<file path="config.mk">
export PLATFORM = ihp-sg13g2
export DESIGN_NAME = hazard_scoreboard
export DESIGN_NICKNAME = d
export VERILOG_FILES = /design/src/rtl/hazard_scoreboard.sv
export SDC_FILE = /design/constraint.sdc
export NUM_CORES = 1
export LEC_CHECK = 0
export ABC_AREA = 1
export BUFFER_PORTS_ARGS = -buffer_cell sg13g2_buf_1
export CAP_MARGIN = 25
export CORE_MARGIN = 20
export CORE_UTILIZATION = 41
export CTS_CLUSTER_SIZE = 5
export DETAILED_ROUTE_END_ITERATION = 10
export GPL_ROUTABILITY_DRIVEN = 1
export PLACE_DENSITY = 0.61
export SYNTH_ARGS = -nofsm -noshare
export SYNTH_HDL_FRONTEND = slang
export SYNTH_SLANG_ARGS = --single-unit
export TNS_END_PERCENT = 20
</file>
<file path="constraint.sdc">
create_clock -name clk -period 1.6 [get_ports clk]
set_clock_uncertainty 0.2 [all_clocks]
set_input_delay 0.24 -clock clk [delete_from_list [all_inputs] [get_ports clk]]
set_output_delay 0.24 -clock clk [all_outputs]
set_load 0.05 [all_outputs]
</file>
<file path="src/rtl/hazard_scoreboard.sv">
// Register/status-register hazard scoreboard: one countdown per architectural register
// plus one for the status register, stalling ID until pending writes are readable.
module hazard_scoreboard #(
  parameter int unsigned LAT   = 3,
  parameter int unsigned CNT_W = 16
) (
  input  logic             clk,
  input  logic             rst,
  input  logic             freeze,
  input  logic             flush,
  input  logic             id_valid,
  input  logic             id_wb,
  input  logic [3:0]       id_dest,
  input  logic [3:0]       id_src1,
  input  logic [3:0]       id_src2,
  input  logic             id_two_src,
  input  logic             id_s,
  input  logic             id_cond_used,
  output logic             hzrd,
  output logic [15:0]      busy_mask,
  output logic             sr_busy,
  output logic [CNT_W-1:0] stall_cnt
);

  localparam logic [1:0] LatVal = 2'(LAT);

  logic [15:0][1:0]  cnt_q, cnt_d;
  logic [1:0]        sr_cnt_q, sr_cnt_d;
  logic [CNT_W-1:0]  stall_cnt_q, stall_cnt_d;

  logic src1_busy, src2_busy, sr_pend;
  logic issue;

  // Source checks read the pre-update counters, so an instruction never waits on itself.
  always_comb begin
    src1_busy = (cnt_q[id_src1] != 2'd0);
    src2_busy = (cnt_q[id_src2] != 2'd0);
    sr_pend   = (sr_cnt_q != 2'd0);
    hzrd      = id_valid & (src1_busy | (id_two_src & src2_busy) | (id_cond_used & sr_pend));
    issue     = id_valid & ~hzrd & ~flush & ~freeze;
  end

  always_comb begin
    cnt_d = cnt_q;
    if (!freeze) begin
      for (int unsigned i = 0; i < 16; i++) begin
        if (cnt_q[i] != 2'd0) begin
          cnt_d[i] = cnt_q[i] - 2'd1;
        end
        if (issue && id_wb && (id_dest == 4'(i))) begin
          cnt_d[i] = LatVal;
        end
      end
    end
  end

  always_comb begin
    sr_cnt_d = sr_cnt_q;
    if (!freeze) begin
      if (sr_cnt_q != 2'd0) begin
        sr_cnt_d = sr_cnt_q - 2'd1;
      end
      if (issue && id_s) begin
        sr_cnt_d = LatVal;
      end
    end
  end

  always_comb begin
    stall_cnt_d = stall_cnt_q;
    if (hzrd && !freeze && !(&stall_cnt_q)) begin
      stall_cnt_d = stall_cnt_q + {{(CNT_W-1){1'b0}}, 1'b1};
    end
  end

  always_ff @(posedge clk or negedge rst) begin
    if (!rst) begin
      cnt_q       <= '0;
      sr_cnt_q    <= 2'd0;
      stall_cnt_q <= '0;
    end else begin
      cnt_q       <= cnt_d;
      sr_cnt_q    <= sr_cnt_d;
      stall_cnt_q <= stall_cnt_d;
    end
  end

  always_comb begin
    for (int unsigned i = 0; i < 16; i++) begin
      busy_mask[i] = (cnt_q[i] != 2'd0);
    end
  end

  assign sr_busy   = sr_pend;
  assign stall_cnt = stall_cnt_q;

endmodule

</file>
Word level (Yosys, flattened, before mapping)
Index checks and enable logic that the tools add are counted.

operators by class
  $add $sub $neg = 18
  order comparisons = 2
  equal/unequal tests = 15
  mux-type cells = 38
  bitwise logic cells = 11
  reduce and logical (&&, ||, !) cells = 77

operator list
  operator                 number
  $mux W2                  36
  $reduce_bool A2 Y1       36
  $reduce_and A2 Y1        17
  $sub A2 B1 Y2 const B    17
  $eq A4 B4 Y1 const B     8
  $logic_and A1 B1 Y1      20
  $add A16 B1 Y16 const B  1
  $bmux W2 S4              2
  $eq A4 B3 Y1 const B     4
  $reduce_and A16 Y1       1
  $lt A4 B5 Y1 const B     2
  $eq A4 B2 Y1 const B     2
  $and A1 B1 Y1            6
  $eq A4 B1 Y1 const B     1
  $logic_not A4 Y1         1
  $not A1 Y1               3
  $logic_not A1 Y1         2
  $or A1 B1 Y1             2

storage, ports and cells
  register bits = 50
  bits of input ports = 21
  output and inout port bits = 34
  logic and storage cells = 179

Logic depth before layout (Yosys ltp)
Gate-level depths: netlist of run 1.

  depth in word-level cells = 15
  gate-level depth with buffers = 18
  gate-level depth less buffers = 16

Worst setup path after synthesis of run 1
No wires, ideal clock.

  kind = in2reg
  start point = input id_src1[1]
  end point = register stall_cnt_q[10] (netlist: stall_cnt[10])
  setup time = 0.128 ns
  data arrival time = 1.730 ns
  data required time = 1.272 ns
  slack = -0.458 ns
  stages = 15
  path buffers = 3
  path through = buf_2 inv_1 nor2_1 nor2_1 nand2_1 nand2_1 nand2_1 nand3_1 nor2b_1 a21oi_1 nand2_1 nand2b_2 buf_8 buf_8 o21ai_1

on the way
  longest elaborated chain between the ends = 8

RTL lines
  element                           RTL line  RTL
  start, declared                   14        input logic [3:0] id_src1,
  $bmux W2 S4                       36        src1_busy = (cnt_q[id_src1] != 2'd0);
  $mux W2 (implied by the code)     36
  $reduce_bool A2 Y1                36
  $or A1 B1 Y1 (2 in a row)         39        hzrd = id_valid & (src1_busy | (id_two_src & src2_busy) | (id_cond_used & sr_pend));
  $and A1 B1 Y1                     39
  via hzrd                          19        output logic hzrd,
  $logic_and A1 B1 Y1 (2 in a row)  71        if (hzrd && !freeze && !(&stall_cnt_q)) begin
  end signal, assigned              84        stall_cnt_q <= stall_cnt_d;
  end, declared                     29        logic [CNT_W-1:0] stall_cnt_q, stall_cnt_d;

The timed path passes the listed nets, and every way through them passes these cells. The select of a mux whose other input is x is not followed.
A chain may end at the register's enable or synchronous reset.

Final worst setup path of run 1
  start point = register stall_cnt_q[2] (netlist: stall_cnt[2])
  end point = register stall_cnt_q[12] (netlist: stall_cnt[12])

on the way
  longest elaborated chain between the ends = 3
  elaborated cells between the ends (all ways) = 4
  those cells by class = add/sub: 1; reduce/logical: 3

RTL lines
  element
  parallel branches: the longest is 3 deep, another holds $add A16 B1 Y16

Parallel ways; which one is timed is not known.

==> impl_metrics.toml, run 1 <==
[setup_path]
r2r-start = "stall_cnt[2]"
critPathKind = "register to register"
worst_r2r_path_depth = 17
cp.arrival_ns = 1.74
setup.worst_path.start = "stall_cnt[2]"
rr_endpoint = "stall_cnt[12]"
r2r_slack_ns = -0.23
endpoint_kind = "register"
critPathLaunchType = "register"
cp.required_ns = 1.51
path_max_fanout = 6

[synth]
synth_xor_xnor_area_share = 0.0365
yosys_warnings = 1
synthesis.area_mm2 = 0.00517
netlist_top_cells_area = "dfrbpq_1, nand2_1, nand3_1"
synth.most_common_cell = "nand2_1"
synth_cells = 374
synth_nets = 395
synthMuxAreaShare = 0
syn-mean-instance-area_um2 = 13.8
seq_area_frac_synth = 0.474
synthTopCellsByCount = "nand2_1, inv_1, dfrbpq_1"
synthSimpleGateAreaFrac = 0.315
synth_comb_area_leader = "simple AND/OR/NAND/NOR gates"
synth_top_area_share = 0.474
synth_seq_cells = 50
yosysUniqueCellTypes = 23
yosys.area.top_type = "dfrbpq_1"
synth_compound_area_frac = 0.0901
synth_ff_type = "dfrbpq_1"

[detailed_routing]
antenna_left = 0
routed_via_density = 5.24
drcViolationCount = 0
post_drt_wl_per_cell_um = 20.0
postRouteWirelength_mm = 11.2
firstDrtPassIters = 4
num_vias = 2932
drt-initial-drc-count = 125

[sta]
drv_fanout = 0
worst_pin_slew_ns = 0.242
setup_tns_ns = -3.90
rsz0062_at_grt = "yes"
hold_violations = 0
setup_violations = 37
fin_crit_ns = 1.83
timing.slew.headroom = 0.904
finalCritPeriodShare = 1.14
setup_ws_ns = -0.230
report.final.slew_viol_count = 0
fmax_ghz = 0.547

[clock_network]
insertion_delay_ns = 0.24
cts_buffers = 9
htreeDepth = 3
clock_sinks = 50
path_clk_slew_ns = 0.05
cts.path.max_buffers = 2
cts_tree = "done"
cts-root-buf = "buf_4"

[floorplanning]
io_pins = 55
core_mm2 = 0.0123
nWellTaps = 0
fp.dieH_um = 152
die_area_mm2 = 0.0232
start_util = 0.422
rows = 29
die_w_um = 152

[global_routing]
overflow = 0
grtUsageTotal = 0.0695
grt_max_degree = 9
grt_pass1_vias = 3107
grt_pass1_wl_mm = 18.7
antenna_found_initial = 0

[place]
dpl.hpwl_mm = 8.85
preCtsSetupSlack_ns = -0.210
placed_cell_area_mm2 = 0.00619
io_buffers = 54
gp_congestion = 0.531

[pwr]
peakVddDrop_mv = 6.67
p_per_area_mw_per_mm2 = 426
leakagePower_nw = 372
power_mw = 2.88

[outcome]
status = "complete, but fails checks"
violations = "negative setup slack"

[layout]
regArea_mm2 = 0.00246
fin_nets = 576
antenna_cells = 0
areaGrowthSynthToFinish_pct = 30.6
fill_cells = 728
drive_above_1_share = 0.138
multi_input_area_mm2 = 0.00239
design_area_mm2 = 0.00676

[min_path]
hold_path.class = "input pin to register"
hold_path_end = "cnt_q[5]"
hold_depth = 4
min-delay-start = "id_dest[0]"

[flow_run]
cap_violations = 0
## power by group
part / switching [mW] / total, mW / internal [mW]
Combinational: 0.365 / 0.557 / 0.192
Clock: 0.277 / 0.503 / 0.226
Sequential: 0.0260 / 1.82 / 1.79
Total: 0.668 / 2.88 / 2.21
## timing repair
action,in CTS,in global routing
setup buffers,31,3
pin swaps,7,12
hold endpoints to repair,2,0
gates resized for setup,33,7
hold buffers,1,0
endpoints found under the setup margin,49,49
## per-stage QoR
step	std cells	utilization	hold slack, ns
floorplan	374	-	0.0734
global placement	514	0.505	0.0871
detailed placement	514	0.505	0.0964
CTS	561	0.550	0.0968
global route	560	0.551	0.119
finish	560	0.551	0.101
## kinds of logic (layout without fill, tap and decap cells)
group | after synthesis | after routing
simple gates | 197 | 197
buf+inv | 63 | 249
compound gates | 51 | 51
flops | 50 | 50
xor+xnor | 13 | 13
## cells in the final DEF, fill, tap and decap left out, types with 4 or more instances in the layout
cell type    n
buf_1      168
nand2_1     71
inv_1       54
nand3_1     45
dfrbpq_1    42
o21ai_1     31
nor2_1      22
nor2_2      18
nand2_2     17
a21oi_1     17
xnor2_1     12
buf_4       10
dfrbpq_2     8
nor3_1       7
buf_2        7
buf_8        6
nand2b_1     4
nand4_1      4
## metal layers
layer   track usage  wire length [µm]
Metal5            0                 0
Metal4      0.00217               461
Metal3        0.104              4710
Metal2        0.182              6050
## worst max-delay path by stage
stage / endpoint / slack, ns
6_report: stall_cnt[12] / -0.23
5_1_grt: stall_cnt[6] / -0.37
4_1_cts: stall_cnt[10] / -0.20
3_5_place_dp: stall_cnt[10] / -0.21
3_3_place_gp: cnt_q[0] / -0.18
2_1_floorplan: stall_cnt[10] / -0.28
## registers in the layout, summed over array words and instances, names as in the netlist
signal and count:
stall_cnt 16, cnt_q 32, sr_cnt_q 2
## cell type report
| class | count | area share |
|---|---|---|
| clock buffers | 10 | 0.0204 |
| clock inverters | 6 | 0.00483 |
| inverters | 51 | 0.0419 |
| multi-input cells | 261 | 0.354 |
| flip-flops and latches | 50 | 0.365 |
| repair buffers | 182 | 0.214 |
## critical path, stage by stage (launching register included)
cell      delay (ns)
dfrbpq_2        0.19
nand3_1         0.14
nor2_2          0.10
nand2_2         0.07
nor2_2          0.09
nand2_2         0.06
nor2_2          0.06
nand2_2         0.06
nor2_2          0.08
nand2_2         0.06
nor2_2          0.08
nand2_2         0.07
nor2_2          0.08
nand2_2         0.06
nand2b_2        0.09
buf_8           0.11
nand2_1         0.06
o21ai_1         0.04
Note: power is estimated with default switching activity, not from simulation.
==> run 2, diff against run 1 <==
--- a/config.mk
+++ b/config.mk
@@ -14,6 +14,8 @@
 export DETAILED_ROUTE_END_ITERATION = 10
 export GPL_ROUTABILITY_DRIVEN = 1
 export PLACE_DENSITY = 0.61
+export REMOVE_ABC_BUFFERS = 1
+export SKIP_CTS_REPAIR_TIMING = 1
 export SYNTH_ARGS = -nofsm -noshare
 export SYNTH_HDL_FRONTEND = slang
 export SYNTH_SLANG_ARGS = --single-unit
==> run 2 against run 1 <==
The flow still finishes with violations (negative setup slack). First-iteration DRC count decreased by 1.6%. Count of clock-buffer cells in the layout decreased by 1. Sequential cell count unchanged. Critical path depth decreased by 2. Core utilization decreased by 0.75 points. Hold slack improved by 0.0030 ns. Maximum frequency increased by 4.8%. Via count decreased by 1.7%. Largest power group unchanged.
==> impl_metrics.toml, run 2 (synthesis results as in run 1) <==
[floorplanning]
nWellTaps = 0
die_w_um = 152
start_util = 0.422
die_area_mm2 = 0.0232
core_mm2 = 0.0123
fp.dieH_um = 152
io_pins = 55
rows = 29

[sta]
fmax_ghz = 0.573
timing.slew.headroom = 0.910
setup_violations = 49
report.final.slew_viol_count = 0
rsz0062_at_grt = "yes"
setup_ws_ns = -0.146
fin_crit_ns = 1.75
finalCritPeriodShare = 1.09
worst_pin_slew_ns = 0.227
hold_violations = 0
drv_fanout = 0

[pwr]
p_per_area_mw_per_mm2 = 428
peakVddDrop_mv = 6.78
power_mw = 2.85
leakagePower_nw = 374

[clock_network]
clock_sinks = 50
path_clk_slew_ns = 0.05
htreeDepth = 3
insertion_delay_ns = 0.24
cts-root-buf = "buf_4"
cts_tree = "done"
cts.path.max_buffers = 2
cts_buffers = 9

[global_routing]
globalRoutemetal2Util = 0.152
antenna_found_initial = 0
grt_max_degree = 9
grt_pass1_wl_mm = 16.7
grt_pass1_vias = 2877
overflow = 0
grt_util_metal3 = 0.102
use_metal4 = 0
grt_busiest_layer = "Metal2"
grtUsageTotal = 0.0622

[place]
io_buffers = 54
preCtsSetupSlack_ns = -0.208
dpl.hpwl_mm = 8.50
gp_congestion = 0.519
placed_cell_area_mm2 = 0.00631

[min_path]
hold_path.class = "register to register"
min-delay-start = "stall_cnt[5]"
hold_path_end = "stall_cnt[5]"
hold_depth = 2

[setup_path]
rr_endpoint = "cnt_q[31]"
critPathKind = "register to register"
crit_slowest_cell = "dfrbpq_1"
critPathLaunchType = "register"
cp.required_ns = 1.51
r2r_slack_ns = -0.15
max_stage_delay_ns = 0.19
critical_path.cell_chain = "nor2_2, buf_2, nor2_1, nor2_1, nand2_1, nand2_1, nand2_1, nand3_1, nor2b_2, nand3_1, buf_1, nor3_2, buf_8, nand3_1, o21ai_1"
r2r-start = "cnt_q[21]"
worst_r2r_path_depth = 15
endpoint_kind = "register"
cp.arrival_ns = 1.66
path_max_fanout = 8

[outcome]
status = "complete, but fails checks"
violations = "negative setup slack"

[detailed_routing]
postRouteWirelength_mm = 10.5
drt-initial-drc-count = 123
drcViolationCount = 0
antenna_left = 0
firstDrtPassIters = 4
num_vias = 2883
routed_via_density = 5.19
post_drt_wl_per_cell_um = 19.0

[layout]
largest_reg_flops = 32
design_area_mm2 = 0.00666
layout_common_cells = "buf_1, nand2_1, inv_1"
drive_above_1_share = 0.106
fin_nets = 572
antenna_cells = 0
top_register = "cnt_q"
areaGrowthSynthToFinish_pct = 28.8
final_common_cell = "buf_1"

[flow_run]
cap_violations = 0
[run 2: changes by cell type in the layout (fill, tap and decap cells not counted), sizes merged]
| cell | change |
|---|---|
| buf | -5 |
[run 2: how the worst max path moves through the flow]
stage | startpoint | to | slack, ns | cells past startpoint
2_1_floorplan | cnt_q[24] | stall_cnt[0] | -0.50 | 12
3_3_place_gp | id_src1[1] | cnt_q[2] | -0.15 | 14
3_5_place_dp | id_src2[0] | stall_cnt[3] | -0.21 | 13
4_1_cts | cnt_q[5] | hzrd | -0.20 | 10
5_1_grt | stall_cnt[2] | stall_cnt[11] | -0.28 | 17
6_report | cnt_q[21] | cnt_q[31] | -0.15 | 15
[run 2: layout make-up]
class	instances	area [µm²]
timing repair buffer	178	1420
sequential	50	2450
multi-input combinational	261	2350
clock buffer	9	131
inverter	51	278
fill	744	5600
clock inverter	6	32.7
[run 2: critical path, delay by kind of cell (launching register included)]
kind	cells	cell delay, ns
DFF	1	0.19
buffers and inverters	3	0.31
AOI/OAI and AO/OA	1	0.06
and+or+nand+nor	11	0.84
[run 2: routing by layer]
metal	vias up	routed length [µm]
Metal5	-	0
Metal4	0	311
Metal3	40	4790
Metal2	1252	5430
Metal1	1591	-
[run 2: power breakdown]
| group | internal, mW | total, mW | switching, mW |
|---|---|---|---|
| Sequential | 1.78 | 1.81 | 0.0242 |
| Combinational | 0.186 | 0.543 | 0.357 |
| Clock | 0.219 | 0.500 | 0.281 |
| Total | 2.19 | 2.85 | 0.662 |
[run 2: per-stage QoR]
| stage | hold slack, ns | std cells | TNS [ns] | util |
|---|---|---|---|---|
| 3_5_place_dp | 0.0985 | 528 | -7.75 | 0.515 |
| 2_1_floorplan | 0.0734 | 362 | -10.63 | - |
| 3_3_place_gp | 0.0886 | 528 | -5.31 | 0.515 |
| 6_report | 0.104 | 555 | -4.66 | 0.543 |
| 4_1_cts | -0.0274 | 543 | -5.97 | 0.528 |
| 5_1_grt | 0.117 | 555 | -11.24 | 0.543 |
==> run 3, diff against run 2 <==
--- a/config.mk
+++ b/config.mk
@@ -13,7 +13,8 @@
 export CTS_CLUSTER_SIZE = 5
 export DETAILED_ROUTE_END_ITERATION = 10
 export GPL_ROUTABILITY_DRIVEN = 1
-export PLACE_DENSITY = 0.61
+export GPL_TIMING_DRIVEN = 0
+export PLACE_DENSITY = 0.58
 export REMOVE_ABC_BUFFERS = 1
 export SKIP_CTS_REPAIR_TIMING = 1
 export SYNTH_ARGS = -nofsm -noshare
==> constraint.sdc (replaced) <==
create_clock -name clk -period 1.85 [get_ports clk]
set_clock_uncertainty 0.2 [all_clocks]
set_input_delay 0.2775 -clock clk [delete_from_list [all_inputs] [get_ports clk]]
set_output_delay 0.2775 -clock clk [all_outputs]
set_load 0.05 [all_outputs]
==> run 3 against run 2 <==
Sequential cell count is the same. Via count shrank 12%. The run still ends with negative setup slack unresolved. Count of clock-buffer cells in the layout is the same. Final area shrank 9.6%. Hold slack lost 0.070 ns. Register-to-register slack gained 0.13 ns. Worst setup slack gained 0.13 ns. Sequential power shrank 13%.
==> impl_metrics.toml, run 3 (synthesis results as in run 1) <==
[floorplanning]
die_w_um = 152
die_area_mm2 = 0.0232
io_pins = 55
start_util = 0.422
core_mm2 = 0.0123
rows = 29
fp.dieH_um = 152
nWellTaps = 0

[sta]
finalCritPeriodShare = 1.01
report.final.slew_viol_count = 0
fin_crit_ns = 1.87
holdWs_ns = 0.0335
setup_tns_ns = -0.0237
drv_fanout = 0
hold_violations = 0
setup_ws_ns = -0.0172
timing.slew.headroom = 0.909
rsz0062_at_grt = "yes"
fmax_ghz = 0.536
worst_pin_slew_ns = 0.229
setup_violations = 6

[detailed_routing]
firstDrtPassIters = 4
drcViolationCount = 0
postRouteWirelength_mm = 10.0
post_drt_wl_per_cell_um = 21.3
antenna_left = 0
routed_via_density = 5.41
drt-initial-drc-count = 77
num_vias = 2549

[layout]
areaGrowthSynthToFinish_pct = 16.5
fin_nets = 488
design_area_mm2 = 0.00602
antenna_cells = 0
layout_common_cells = "buf_1, nand2_1, inv_1"
fin_util = 0.491
final_common_cell = "buf_1"
drive_above_1_share = 0.119
largest_reg_flops = 32
top_register = "cnt_q"
finalNonFillerCells = 471

[place]
placed_cell_area_mm2 = 0.00557
place.detailed.instances = 439
io_buffers = 54
dpl.hpwl_mm = 8.02
gp_congestion = 0.523

[setup_path]
critical_path.cell_chain = "nand3_1, nor2_2, nand2_2, nor2_2, nand2_2, nor2_2, nand2_2, nor2_2, nand2_2, nor2_2, nand2_2, nor2_2, nand2_2, nand2b_2, buf_8, nor2b_1, nor2b_1"
crit_slowest_cell = "dfrbpq_2"
critPathLaunchType = "register"
cp.arrival_ns = 1.77
endpoint_kind = "register"
path_max_fanout = 8
critPathKind = "register to register"
max_stage_delay_ns = 0.20
cp.required_ns = 1.75

[pwr]
p_int_mw = 1.87
clock_power_share = 0.178
leakagePower_nw = 410
p_per_area_mw_per_mm2 = 404
seq_power_share = 0.651
p_sw_mw = 0.564
sw_frac_of_total = 0.232
comb_power_share = 0.171
peakVddDrop_mv = 15.9

[global_routing]
grt_max_degree = 9
grt_pass1_wl_mm = 15.5
grtUsageTotal = 0.0589
antenna_found_initial = 0
grt_pass1_vias = 2507
overflow = 0

[outcome]
status = "complete, but fails checks"
violations = "negative setup slack"

[clock_network]
path_clk_slew_ns = 0.05
cts-root-buf = "buf_4"
insertion_delay_ns = 0.23
cts_tree = "done"
cts.path.max_buffers = 2
htreeDepth = 3
clock_sinks = 50
cts_buffers = 9

[flow_run]
cap_violations = 0

[min_path]
hold_path.class = "input pin to register"
[run 3: changes by cell type in the layout (fill, tap and decap cells not counted), sizes merged]
cell,change
dlygate4sd3,-1
buf,-83
[run 3: area by class of cell]
cell class / count / area (µm²)
Fill cell: 762 / 6240
Sequential cell: 50 / 2460
Multi-Input combinational cell: 261 / 2360
Timing Repair Buffer: 94 / 767
Inverter: 51 / 279
Clock buffer: 9 / 131
Clock inverter: 6 / 32.7
[run 3: worst max-delay path: cells and delay by family, from the launching register on]
family / cells / cell delay (ns)
buffers and inverters: 1 / 0.11
and+or+nand+nor: 16 / 1.23
DFF: 1 / 0.20
[run 3: path summary, 6_finish.rpt]
check | startpoint | end | slack (ns) | cells past startpoint
max | stall_cnt[2] | stall_cnt[13] | -0.02 | 17
min | id_s | sr_cnt_q[1] | 0.03 | 3
max reg2reg | stall_cnt[2] | stall_cnt[13] | -0.02 | 17
min reg2reg | stall_cnt[9] | stall_cnt[9] | 0.10 | 2
max in group asynchronous | rst | stall_cnt[8] | 0.84 | 3
min in group asynchronous | rst | sr_cnt_q[1] | 0.23 | 2
[run 3: metal layers]
layer	wire, µm	track usage	vias to the layer above
Metal5	0	0	-
Metal4	66	0	0
Metal3	4580	0.0955	22
Metal2	5410	0.146	1107
Metal1	-	-	1420
[run 3: power by group through the flow]
stage	sequential [mW]	combinational (mW)	clock [mW]
final	1.58	0.417	0.433
after global routing	1.59	0.458	0.480
after CTS	1.58	0.366	0.444
after detailed placement	1.61	0.365	0
after global placement	1.61	0.347	0
after floorplan	1.67	0.175	0
[run 3: metrics by stage]
step	power (mW)	setup slack (ns)
3_3_place_gp	1.95	-0.431
4_1_cts	2.39	-0.315
2_1_floorplan	1.84	-0.248
5_1_grt	2.52	-0.172
6_report	2.43	-0.0172
3_5_place_dp	1.97	-0.463
